===== src/rtl/i2c_apb_master_if.sv =====
// Command/response and APB signal bundle for i2c_apb_master.
// The master modport is the design's view; the slave modport is the host/APB-target side.
interface i2c_apb_master_if #(
    parameter int ADDR_WIDTH = 8,
    parameter int DATA_WIDTH = 8
);
    logic                  cmd_valid_i;
    logic                  cmd_ready_o;
    logic                  cmd_write_i;
    logic [ADDR_WIDTH-1:0] cmd_addr_i;
    logic [DATA_WIDTH-1:0] cmd_wdata_i;
    logic                  rsp_valid_o;
    logic [DATA_WIDTH-1:0] rsp_rdata_o;
    logic                  rsp_error_o;
    logic                  psel_o;
    logic                  penable_o;
    logic                  pwrite_o;
    logic [ADDR_WIDTH-1:0] paddr_o;
    logic [DATA_WIDTH-1:0] pwdata_o;
    logic [DATA_WIDTH-1:0] prdata_i;
    logic                  pready_i;

    modport master (
        input  cmd_valid_i, cmd_write_i, cmd_addr_i, cmd_wdata_i, prdata_i, pready_i,
        output cmd_ready_o, rsp_valid_o, rsp_rdata_o, rsp_error_o,
               psel_o, penable_o, pwrite_o, paddr_o, pwdata_o
    );

    modport slave (
        output cmd_valid_i, cmd_write_i, cmd_addr_i, cmd_wdata_i, prdata_i, pready_i,
        input  cmd_ready_o, rsp_valid_o, rsp_rdata_o, rsp_error_o,
               psel_o, penable_o, pwrite_o, paddr_o, pwdata_o
    );
endinterface


===== src/rtl/i2c_apb_master.sv =====
// APB initiator: runs one SETUP/ACCESS transfer per accepted command and returns a response strobe.
// Optional ACCESS wait-state timeout enabled by defining I2C_APB_MASTER_TIMEOUT_EN.
module i2c_apb_master #(
    parameter int ADDR_WIDTH     = 8,
    parameter int DATA_WIDTH     = 8,
    parameter int TIMEOUT_CYCLES = 16
) (
    input  logic               pclk_i,
    input  logic               preset_n_i,
    i2c_apb_master_if.master   bus
);

    typedef enum logic [1:0] {IDLE, SETUP, ACCESS} state_t;

    state_t                state_q,     state_d;
    logic                  cmd_ready_q, cmd_ready_d;
    logic                  psel_q,      psel_d;
    logic                  penable_q,   penable_d;
    logic                  pwrite_q,    pwrite_d;
    logic [ADDR_WIDTH-1:0] paddr_q,     paddr_d;
    logic [DATA_WIDTH-1:0] pwdata_q,    pwdata_d;
    logic                  rsp_valid_q, rsp_valid_d;
    logic [DATA_WIDTH-1:0] rsp_rdata_q, rsp_rdata_d;

`ifdef I2C_APB_MASTER_TIMEOUT_EN
    localparam int CNT_W = $clog2(TIMEOUT_CYCLES + 1);
    localparam logic [CNT_W-1:0] CNT_LAST = CNT_W'(TIMEOUT_CYCLES - 1);

    logic [CNT_W-1:0] tmo_cnt_q, tmo_cnt_d;
    logic             rsp_error_q, rsp_error_d;
`endif

    always_ff @(posedge pclk_i or negedge preset_n_i) begin
        if (!preset_n_i) begin
            state_q     <= IDLE;
            cmd_ready_q <= 1'b1;
            psel_q      <= 1'b0;
            penable_q   <= 1'b0;
            pwrite_q    <= 1'b0;
            paddr_q     <= '0;
            pwdata_q    <= '0;
            rsp_valid_q <= 1'b0;
            rsp_rdata_q <= '0;
`ifdef I2C_APB_MASTER_TIMEOUT_EN
            tmo_cnt_q   <= '0;
            rsp_error_q <= 1'b0;
`endif
        end else begin
            state_q     <= state_d;
            cmd_ready_q <= cmd_ready_d;
            psel_q      <= psel_d;
            penable_q   <= penable_d;
            pwrite_q    <= pwrite_d;
            paddr_q     <= paddr_d;
            pwdata_q    <= pwdata_d;
            rsp_valid_q <= rsp_valid_d;
            rsp_rdata_q <= rsp_rdata_d;
`ifdef I2C_APB_MASTER_TIMEOUT_EN
            tmo_cnt_q   <= tmo_cnt_d;
            rsp_error_q <= rsp_error_d;
`endif
        end
    end

    always_comb begin
        state_d     = state_q;
        psel_d      = psel_q;
        penable_d   = penable_q;
        pwrite_d    = pwrite_q;
        paddr_d     = paddr_q;
        pwdata_d    = pwdata_q;
        rsp_valid_d = 1'b0;
        rsp_rdata_d = rsp_rdata_q;
`ifdef I2C_APB_MASTER_TIMEOUT_EN
        tmo_cnt_d   = tmo_cnt_q;
        rsp_error_d = rsp_error_q;
`endif

        unique case (state_q)
            IDLE: begin
                if (bus.cmd_valid_i && cmd_ready_q) begin
                    state_d   = SETUP;
                    psel_d    = 1'b1;
                    penable_d = 1'b0;
                    pwrite_d  = bus.cmd_write_i;
                    paddr_d   = bus.cmd_addr_i;
                    pwdata_d  = bus.cmd_wdata_i;
                end
            end
            SETUP: begin
                state_d   = ACCESS;
                penable_d = 1'b1;
`ifdef I2C_APB_MASTER_TIMEOUT_EN
                tmo_cnt_d = '0;
`endif
            end
            ACCESS: begin
                // A ready target always wins, even on the cycle the wait limit would be hit.
                if (bus.pready_i) begin
                    state_d     = IDLE;
                    psel_d      = 1'b0;
                    penable_d   = 1'b0;
                    rsp_valid_d = 1'b1;
                    rsp_rdata_d = pwrite_q ? '0 : bus.prdata_i;
`ifdef I2C_APB_MASTER_TIMEOUT_EN
                    rsp_error_d = 1'b0;
                end else if (tmo_cnt_q == CNT_LAST) begin
                    state_d     = IDLE;
                    psel_d      = 1'b0;
                    penable_d   = 1'b0;
                    rsp_valid_d = 1'b1;
                    rsp_rdata_d = '0;
                    rsp_error_d = 1'b1;
                end else begin
                    tmo_cnt_d   = tmo_cnt_q + 1'b1;
`endif
                end
            end
            default: state_d = IDLE;
        endcase

        cmd_ready_d = (state_d == IDLE);
    end

    assign bus.cmd_ready_o = cmd_ready_q;
    assign bus.psel_o      = psel_q;
    assign bus.penable_o   = penable_q;
    assign bus.pwrite_o    = pwrite_q;
    assign bus.paddr_o     = paddr_q;
    assign bus.pwdata_o    = pwdata_q;
    assign bus.rsp_valid_o = rsp_valid_q;
    assign bus.rsp_rdata_o = rsp_rdata_q;
`ifdef I2C_APB_MASTER_TIMEOUT_EN
    assign bus.rsp_error_o = rsp_error_q;
`else
    assign bus.rsp_error_o = 1'b0;
`endif

endmodule


===== src/flat_wrapper.sv =====
// flat-port wrapper written by rule: the top's interface ports become plain ports
module i2c_apb_master_flat 
#(
    parameter int ADDR_WIDTH     = 8,
    parameter int DATA_WIDTH     = 8,
    parameter int TIMEOUT_CYCLES = 16
)
  (pclk_i, preset_n_i, bus_cmd_valid_i, bus_cmd_write_i, bus_cmd_addr_i, bus_cmd_wdata_i, bus_prdata_i, bus_pready_i, bus_cmd_ready_o, bus_rsp_valid_o, bus_rsp_rdata_o, bus_rsp_error_o, bus_psel_o, bus_penable_o, bus_pwrite_o, bus_paddr_o, bus_pwdata_o);
  i2c_apb_master_if #(.ADDR_WIDTH(ADDR_WIDTH), .DATA_WIDTH(DATA_WIDTH)) bus_i ();
  input  logic pclk_i;
  input  logic preset_n_i;
  input wire logic [$bits(bus_i.cmd_valid_i)-1:0] bus_cmd_valid_i;
  input wire logic [$bits(bus_i.cmd_write_i)-1:0] bus_cmd_write_i;
  input wire logic [$bits(bus_i.cmd_addr_i)-1:0] bus_cmd_addr_i;
  input wire logic [$bits(bus_i.cmd_wdata_i)-1:0] bus_cmd_wdata_i;
  input wire logic [$bits(bus_i.prdata_i)-1:0] bus_prdata_i;
  input wire logic [$bits(bus_i.pready_i)-1:0] bus_pready_i;
  output wire logic [$bits(bus_i.cmd_ready_o)-1:0] bus_cmd_ready_o;
  output wire logic [$bits(bus_i.rsp_valid_o)-1:0] bus_rsp_valid_o;
  output wire logic [$bits(bus_i.rsp_rdata_o)-1:0] bus_rsp_rdata_o;
  output wire logic [$bits(bus_i.rsp_error_o)-1:0] bus_rsp_error_o;
  output wire logic [$bits(bus_i.psel_o)-1:0] bus_psel_o;
  output wire logic [$bits(bus_i.penable_o)-1:0] bus_penable_o;
  output wire logic [$bits(bus_i.pwrite_o)-1:0] bus_pwrite_o;
  output wire logic [$bits(bus_i.paddr_o)-1:0] bus_paddr_o;
  output wire logic [$bits(bus_i.pwdata_o)-1:0] bus_pwdata_o;
  assign bus_i.cmd_valid_i = bus_cmd_valid_i;
  assign bus_i.cmd_write_i = bus_cmd_write_i;
  assign bus_i.cmd_addr_i = bus_cmd_addr_i;
  assign bus_i.cmd_wdata_i = bus_cmd_wdata_i;
  assign bus_i.prdata_i = bus_prdata_i;
  assign bus_i.pready_i = bus_pready_i;
  assign bus_cmd_ready_o = bus_i.cmd_ready_o;
  assign bus_rsp_valid_o = bus_i.rsp_valid_o;
  assign bus_rsp_rdata_o = bus_i.rsp_rdata_o;
  assign bus_rsp_error_o = bus_i.rsp_error_o;
  assign bus_psel_o = bus_i.psel_o;
  assign bus_penable_o = bus_i.penable_o;
  assign bus_pwrite_o = bus_i.pwrite_o;
  assign bus_paddr_o = bus_i.paddr_o;
  assign bus_pwdata_o = bus_i.pwdata_o;
  i2c_apb_master #(.ADDR_WIDTH(ADDR_WIDTH), .DATA_WIDTH(DATA_WIDTH), .TIMEOUT_CYCLES(TIMEOUT_CYCLES)) u_core (.pclk_i(pclk_i), .preset_n_i(preset_n_i), .bus(bus_i));
endmodule

===== config.mk =====
export PLATFORM = ihp-sg13g2
export DESIGN_NAME = i2c_apb_master_flat
export DESIGN_NICKNAME = d
export VERILOG_FILES = /design/src/rtl/i2c_apb_master_if.sv /design/src/rtl/i2c_apb_master.sv /design/src/flat_wrapper.sv
export SDC_FILE = /design/constraint.sdc
export NUM_CORES = 1
export LEC_CHECK = 0
export ABC_AREA = 1
export BUFFER_PORTS_ARGS = -buffer_cell sg13g2_buf_2
export CAP_MARGIN = 5
export CORE_MARGIN = 20
export CORE_UTILIZATION = 52
export CTS_CLUSTER_DIAMETER = 50
export DETAILED_ROUTE_END_ITERATION = 10
export GPL_ROUTABILITY_DRIVEN = 1
export GPL_TIMING_DRIVEN = 1
export PLACE_DENSITY_LB_ADDON = 0.2
export SYNTH_ARGS = -nofsm -noshare
export SYNTH_HDL_FRONTEND = slang
export SYNTH_SLANG_ARGS = --single-unit

===== constraint.sdc =====
create_clock -name pclk_i -period 2 [get_ports pclk_i]
set_clock_uncertainty 0.05 [all_clocks]
set_input_delay 0.4 -clock pclk_i [delete_from_list [all_inputs] [get_ports pclk_i]]
set_output_delay 0.4 -clock pclk_i [all_outputs]
set_load 0.005 [all_outputs]

==> results of run 1 <==
==> cells in the final DEF, fill, tap and decap left out, drive strengths merged <==
| master | netlist | final |
|---|---|---|
| inv | 8 | 9 |
| nor2 | 1 | 1 |
| o21ai | 9 | 9 |
| nor3 | 1 | 1 |
| nand2 | 46 | 46 |
| tielo | 1 | 1 |
| nand2b | 8 | 8 |
| buf | 8 | 79 |
| nand3 | 22 | 22 |
| dfrbpq | 31 | 31 |
==> power by group <==
part | total, W | switching, W | internal, W
logic | 0.000559 | 0.000285 | 0.000274
registers | 0.00132 | 0.0000927 | 0.00123
clock network | 0.000217 | 0.000127 | 0.0000895
==> layer usage <==
metal,vias up,track usage (%)
Metal1,599,-
Metal2,466,15.9
Metal3,5,9.29
Metal4,0,0
Metal5,-,0
==> final cells by class <==
cell class,instances,area [µm²],share of cell area (%)
Inverter,8,47.2,1.58
Clock buffer,9,81.6,2.74
Timing Repair Buffer,70,611,20.5
Tie cell,1,7.26,0.243
Sequential cell,31,1520,50.9
Multi-Input combinational cell,87,711,23.8
Clock inverter,1,5.44,0.182
==> worst max-delay path: cells and delay by family, from the launching register on <==
kind            cells  cell delay [ns]
compound gates      1             0.13
buf+inv             3             0.40
flops               1             0.19
simple gates        1             0.18
==> sequential cells by signal, summed over array words and instances (netlist names) <==
register,flops
u_core.bus.rsp_valid_o,1
u_core.bus.pwrite_o,1
u_core.bus.psel_o,1
u_core.bus.cmd_ready_o,1
u_core.bus.paddr_o,8
u_core.bus.penable_o,1
u_core.bus.pwdata_o,8
u_core.state_q,2
u_core.bus.rsp_rdata_o,8
==> metrics by stage <==
| stage | utilization, % | total power (W) |
|---|---|---|
| global placement | 66.6 | 0.00188 |
| CTS | 68.6 | 0.00212 |
| finish | 68.6 | 0.00210 |
| detailed placement | 66.6 | 0.00191 |
| global route | 68.6 | 0.00222 |
| floorplan | - | 0.00162 |
==> worst paths after layout <==
kind                                                    from  slack [ns]  cells past startpoint                                     to
max                              u_core.state_q[0]$_DFF_PN0_        0.92                      5  u_core.bus.rsp_rdata_o[5]$_DFFE_PN0P_
min reg2reg                u_core.bus.paddr_o[4]$_DFFE_PN0P_        0.24                      2      u_core.bus.paddr_o[4]$_DFFE_PN0P_
min                        u_core.bus.paddr_o[4]$_DFFE_PN0P_        0.24                      2      u_core.bus.paddr_o[4]$_DFFE_PN0P_
min in group asynchronous                         preset_n_i        0.33                      1  u_core.bus.rsp_rdata_o[5]$_DFFE_PN0P_
max reg2reg                      u_core.state_q[0]$_DFF_PN0_        0.92                      5  u_core.bus.rsp_rdata_o[5]$_DFFE_PN0P_
max in group asynchronous                         preset_n_i        1.08                      3     u_core.bus.pwdata_o[2]$_DFFE_PN0P_
==> logic make-up after synthesis <==
family | count (synthesis) | share of synthesized area (%)
AND/OR/NAND/NOR | 78 | 26.3
flip-flops | 31 | 63.4
AO/OA/AOI/OAI | 9 | 3.41
other | 1 | 0.303
buffers and inverters | 16 | 6.59
==> results.json, run 1 <==
{
  "tap_cells": 0,
  "post_cts_resized": 0,
  "clk_pin_slew_ns": 0.05,
  "tightest_slew_ns": 0.234,
  "fin_crit_sh_pct": 54.0,
  "power_density_nw_per_um2": 704,
  "grt_pass1_vias": 1160,
  "setup_viol": 0,
  "worst_hold_path_type": "reg -> reg",
  "mappedNetlistArea_um2": 2400,
  "routed_wl_um": 4880,
  "io_pins": 59,
  "synth_area_leaders": "dfrbpq_1, nand2_1, nand3_1",
  "topRoutingLayerUsed": "Metal4",
  "portBuffers": 57,
  "whs_ns": 0.240,
  "ant_nets": 0,
  "clock_latency_ns": 0.22,
  "grt_max_degree": 9,
  "cts.sinks": 31,
  "fin_nets": 237,
  "post_drt_wl_per_cell_um": 23.6,
  "dp_cells": 197,
  "firstDrtPassIters": 4,
  "cp.required_ns": 2.04,
  "antenna_found_initial": 0,
  "crit_fanout": 8,
  "maxSlewViolCount": 0,
  "drt-metal2-wl_um": 2830,
  "drc": 0,
  "synthDistinctLibCells": 14,
  "syn_to_final_growth_pct": 24.5,
  "yosysSeqAreaShare_pct": 63.4,
  "setup-tns-final_ns": 0,
  "clk_path_buf_depth": 2,
  "max_stage_delay_ns": 0.19,
  "end_kind": "flip-flop",
  "rsz0062_at_grt": "no",
  "drtIter0Drc": 35,
  "track_usage_pct": 6.09,
  "core_um2": 4350,
  "max_slew_margin_pct": 90.7,
  "holdBufCountCts": 0,
  "final_area_um2": 2980,
  "wl_metal4_um": 29,
  "cpMostUsedCell": "buf_1",
  "fin_crit_ns": 1.08,
  "avgSynthCellArea_um2": 17.7,
  "initial_core_util_pct": 55.1,
  "drive_above_1_share_pct": 33.3,
  "final-instance-count-excl-fill": 207,
  "fmax_mhz": 925,
  "yosysTopAreaCell": "dfrbpq_1",
  "cts_tree": "done",
  "pre_cts_ws_ns": 0.714,
  "num_vias": 1070,
  "dp_hpwl_um": 4030,
  "synthFlopType": "dfrbpq_1",
  "num_rows": 17,
  "yosysWarnings": 1,
  "final_hold_viol_count": 0,
  "yosysMostFrequentCell": "nand2_1",
  "synth_top_area_share_pct": 63.4,
  "drv_fanout": 0,
  "grt_first_pass_wirelength_um": 7370,
  "dieArea_um2": 11600,
  "synthTopCellsByCount": "nand2_1, dfrbpq_1, nand3_1, o21ai_1, nand2b_1",
  "route.metal3.wl_um": 2030,
  "ir_drop_v": 0.00375,
  "cap_violations": 0,
  "gr-total-overflow": 0,
  "slowest_stage": "dfrbpq_1",
  "ys_seq_elements": 31,
  "dpl_cell_area_um2": 2900,
  "cp_cell_sequence": "inv_2 -> nand3_1 -> buf_1 -> buf_1 -> o21ai_1",
  "n_antenna_cell": 0,
  "postCtsSetupBuffers": 0,
  "fin_ws_ns": 0.919,
  "die_y_um": 108,
  "dieWidth_um": 108,
  "crit_type": "reg -> reg",
  "viasPerCell": 5.17,
  "p_leak_nw": 103,
  "root_buffer": "buf_2",
  "cp.arrival_ns": 1.12,
  "htreeDepth": 3,
  "cts_buffers": 9,
  "start_kind": "flip-flop",
  "status": "finished clean",
  "syn_nets": 164,
  "postSynthCellCount": 135,
  "gp_congestion": 0.538,
  "nFillCells": 216
}
Note: power is estimated with default switching activity, not from simulation.
==> inputs of run 2 (changes only) <==
CORE_UTILIZATION = 48   (was 52)
clock period = 1.1 ns   (was 2 ns; I/O delays follow)
==> results.json, run 2 (same netlist as run 1, synthesis figures left out) <==
{
  "final_common_cell": "buf_2",
  "grt_pass1_vias": 1203,
  "dp_hpwl_um": 4240,
  "dpl_cell_area_um2": 2930,
  "fin_crit_sh_pct": 85.1,
  "critPathLaunch": "u_core.bus.pwrite_o$_DFFE_PN0P_",
  "cts.sinks": 31,
  "tap_cells": 0,
  "grt_first_pass_wirelength_um": 7960,
  "syn_to_final_growth_pct": 28.2,
  "ir_drop_v": 0.00827,
  "power_density_nw_per_um2": 1310,
  "holdBufCountCts": 0,
  "clk_path_buf_depth": 2,
  "root_buffer": "buf_4",
  "clock_latency_ns": 0.21,
  "setup_viol": 0,
  "firstDrtPassIters": 4,
  "viasPerCell": 5.29,
  "fin_crit_ns": 0.936,
  "grt_max_degree": 9,
  "post_drt_wl_per_cell_um": 24.4,
  "setup-tns-final_ns": 0,
  "cts_tree": "done",
  "core_um2": 4500,
  "clk_pin_slew_ns": 0.04,
  "fmax_mhz": 1070,
  "postCtsSetupBuffers": 0,
  "drc": 0,
  "drive_above_1_share_pct": 33.0,
  "ant_nets": 0,
  "gr-total-overflow": 0,
  "die_y_um": 111,
  "fin_ws_ns": 0.164,
  "post_cts_resized": 0,
  "htreeDepth": 3,
  "routed_wl_um": 5160,
  "dieWidth_um": 111,
  "gp_congestion": 0.545,
  "total_power_w": 0.00402,
  "final_area_um2": 3070,
  "status": "finished clean",
  "num_rows": 17,
  "cp.required_ns": 0.83,
  "dieArea_um2": 12200,
  "worst_hold_path_type": "in -> reg",
  "cap_violations": 0,
  "final_hold_viol_count": 0,
  "crit_type": "reg -> out",
  "io_pins": 59,
  "maxSlewViolCount": 0,
  "num_vias": 1122,
  "worstHoldStart": "bus_cmd_addr_i[0]",
  "pre_cts_ws_ns": 0.0961,
  "start_kind": "flip-flop",
  "initial_core_util_pct": 53.2,
  "end_kind": "output pin",
  "cp_cell_sequence": "buf_1 -> buf_2",
  "p_leak_nw": 105,
  "crit_fanout": 6,
  "antenna_found_initial": 0,
  "rsz0062_at_grt": "no",
  "tightest_slew_ns": 0.226,
  "slowest_stage": "dfrbpq_1",
  "timing.rr.start": "u_core.state_q[1]$_DFF_PN0_",
  "n_antenna_cell": 0,
  "drv_fanout": 0,
  "cp.arrival_ns": 0.67,
  "track_usage_pct": 6.06,
  "portBuffers": 57,
  "nFillCells": 241,
  "layout_common_cells": "buf_2, nand2_1, dfrbpq_1",
  "fin_nets": 242,
  "drtIter0Drc": 43,
  "max_stage_delay_ns": 0.23,
  "max_slew_margin_pct": 91.0,
  "cts_buffers": 9
}
## run 2: changes by cell type in the layout (fill, tap and decap cells not counted)
cell,delta
buf_4,+9
buf_2,-8
buf_1,+4
## run 2: cell type report
type / instances / area, µm² / area share (%)
Clock buffer: 9 / 131 / 4.26
Clock inverter: 1 / 5.44 / 0.177
Multi-Input combinational cell: 87 / 711 / 23.2
Inverter: 8 / 47.2 / 1.54
Tie cell: 1 / 7.26 / 0.236
Sequential cell: 31 / 1520 / 49.5
Timing Repair Buffer: 75 / 650 / 21.2
## run 2: worst max-delay path: cells and delay by family (launching register included)
kind / cells / cell delay (ns)
buffers and inverters: 2 / 0.22
DFF: 1 / 0.23
## run 2: path summary, 6_finish.rpt
kind / endpoint / slack [ns] / cells after the start
min in group asynchronous: u_core.bus.rsp_rdata_o[1]$_DFFE_PN0P_ / 0.20 / 1
setup reg to reg: u_core.bus.paddr_o[1]$_DFFE_PN0P_ / 0.17 / 4
setup / recovery: bus_pwrite_o / 0.16 / 2
hold reg to reg: u_core.bus.rsp_rdata_o[4]$_DFFE_PN0P_ / 0.24 / 2
max in group asynchronous: u_core.bus.paddr_o[2]$_DFFE_PN0P_ / 0.51 / 2
hold / removal: u_core.bus.paddr_o[0]$_DFFE_PN0P_ / 0.13 / 3
## run 2: per-stage QoR
step | hold WS [ns] | utilization [%] | instances
global placement | 0.225 | 65.1 | 202
detailed placement | 0.227 | 65.1 | 202
finish | 0.132 | 68.2 | 212
floorplan | 0.223 | - | 135
CTS | 0.128 | 68.2 | 212
global route | 0.126 | 68.2 | 212
## run 2: metal layers
layer   GRT usage (%)  vias up  routed length (µm)
Metal1              -      607                   -
Metal2           15.7      501                2900
Metal3           9.32       14                2210
Metal4              0        0                  53
Metal5              0        -                   0
## run 2: report_power, final
part           switching (W)  total [W]  internal [W]
Clock               0.000252   0.000553      0.000301
Sequential          0.000182    0.00243       0.00224
Combinational       0.000522    0.00104      0.000514
Total               0.000956    0.00402       0.00306
==> inputs of run 3 (changes only) <==
CAP_MARGIN = unset   (was 5)
RECOVER_POWER = 25   (was unset)
==> results.json, run 3 (same netlist as run 1, synthesis figures left out) <==
{
  "track_usage_pct": 6.06,
  "gr-total-overflow": 0,
  "syn_to_final_growth_pct": 28.1,
  "nFillCells": 241,
  "clock_latency_ns": 0.21,
  "tightest_slew_ns": 0.227,
  "initial_core_util_pct": 53.2,
  "cts_buffers": 9,
  "route.metal3.wl_um": 2200,
  "dieWidth_um": 111,
  "layout_common_cells": "buf_2, nand2_1, dfrbpq_1",
  "cp_top_family": "flip-flops",
  "grt_pass1_vias": 1203,
  "r2r_cells": 4,
  "timing.critical_path.buf_inv": 2,
  "drt-metal2-wl_um": 2900,
  "worst_hold_path_type": "in -> reg",
  "status": "finished clean",
  "tap_cells": 0,
  "antenna_found_initial": 0,
  "core_um2": 4500,
  "grt_first_pass_wirelength_um": 7960,
  "setup-tns-final_ns": 0,
  "gp_congestion": 0.545,
  "root_buffer": "buf_4",
  "end_kind": "output pin",
  "holdBufCountCts": 0,
  "r2r_end": "u_core.bus.rsp_rdata_o[6]$_DFFE_PN0P_",
  "crit_type": "reg -> out",
  "topRoutingLayerUsed": "Metal4",
  "drive_above_1_share_pct": 32.5,
  "dieArea_um2": 12200,
  "viasPerCell": 5.29,
  "power_density_nw_per_um2": 1310,
  "ir_drop_v": 0.00827,
  "max_slew_margin_pct": 91.0,
  "die_y_um": 111,
  "firstDrtPassIters": 4,
  "postCtsSetupBuffers": 0,
  "dpl_cell_area_um2": 2930,
  "holdPathStages": 3,
  "final-instance-count-excl-fill": 212,
  "cts_tree": "done",
  "drc": 0,
  "clk_pin_slew_ns": 0.04,
  "start_kind": "flip-flop",
  "rsz0062_at_grt": "no",
  "worstHoldStart": "bus_cmd_addr_i[0]",
  "final_hold_viol_count": 0,
  "ant_nets": 0,
  "final_common_cell": "buf_2",
  "dp_cells": 202,
  "clk_path_buf_depth": 2,
  "post_cts_resized": 0,
  "fin_nets": 242,
  "io_pins": 59,
  "maxSlewViolCount": 0,
  "setup_viol": 0,
  "slowest_stage": "dfrbpq_1",
  "max_stage_delay_ns": 0.23,
  "htreeDepth": 3,
  "p_leak_nw": 105,
  "fin_crit_ns": 0.936,
  "wl_metal4_um": 53,
  "r2r_slack_ns": 0.17,
  "dp_hpwl_um": 4240,
  "fin_crit_sh_pct": 85.1,
  "cts.sinks": 31,
  "portBuffers": 57,
  "grt_max_degree": 9,
  "n_antenna_cell": 0,
  "num_vias": 1122,
  "drtIter0Drc": 43,
  "final_area_um2": 3070,
  "critPathLaunch": "u_core.bus.pwrite_o$_DFFE_PN0P_",
  "fin_util_pct": 68.1,
  "cap_violations": 0,
  "post_drt_wl_per_cell_um": 24.3,
  "cp.required_ns": 0.83,
  "drv_fanout": 0,
  "holdPathEnd": "u_core.bus.paddr_o[0]$_DFFE_PN0P_",
  "fmax_mhz": 1070,
  "routed_wl_um": 5160,
  "crit_fanout": 6,
  "num_rows": 17,
  "timing.rr.start": "u_core.state_q[0]$_DFF_PN0_",
  "cp_cell_sequence": "buf_1 -> buf_2",
  "cp.arrival_ns": 0.67
}
==> run 3: changes by cell type in the layout (fill, tap and decap cells not counted) <==
cell   delta
buf_2     -1
buf_1     +1
==> run 3: worst max-delay path by stage <==
stage / endpoint / cells past startpoint
2_1_floorplan: u_core.bus.paddr_o[0]$_DFFE_PN0P_ / 5
3_3_place_gp: u_core.bus.pwrite_o$_DFFE_PN0P_ / 6
3_5_place_dp: u_core.bus.pwdata_o[2]$_DFFE_PN0P_ / 6
4_1_cts: u_core.bus.rsp_rdata_o[6]$_DFFE_PN0P_ / 4
5_1_grt: u_core.bus.rsp_rdata_o[6]$_DFFE_PN0P_ / 4
6_report: bus_pwrite_o / 2
==> run 3: power by group <==
part	internal, W	total, W	switching, W
registers	0.00224	0.00243	0.000182
logic	0.000514	0.00104	0.000522
clock network	0.000301	0.000553	0.000252
==> run 3: layout make-up <==
type / count / area [µm²] / area share (%)
Timing Repair Buffer: 75 / 648 / 21.1
Tie cell: 1 / 7.26 / 0.237
Multi-Input combinational cell: 87 / 711 / 23.2
Clock inverter: 1 / 5.44 / 0.177
Clock buffer: 9 / 131 / 4.26
Inverter: 8 / 47.2 / 1.54
Sequential cell: 31 / 1520 / 49.5
==> run 3: per-stage QoR <==
step	worst slack (ns)	total power, W	hold WS [ns]
6_report	0.164	0.00401	0.132
5_1_grt	0.0690	0.00425	0.126
4_1_cts	0.138	0.00406	0.128
3_5_place_dp	0.0961	0.00350	0.227
3_3_place_gp	0.134	0.00344	0.225
2_1_floorplan	0.279	0.00295	0.223
==> run 3: routing by layer <==
metal | up-vias | global-route usage (%)
Metal3 | 14 | 9.32
Metal1 | 607 | -
Metal2 | 501 | 15.7
Metal4 | 0 | 0
Metal5 | - | 0
==> run 3: worst reg2reg max path: cells and delay by family, from the launching register on <==
family | cells | stage delay, ns
simple gates | 1 | 0.16
buf+inv | 2 | 0.26
compound gates | 1 | 0.13
flops | 1 | 0.19
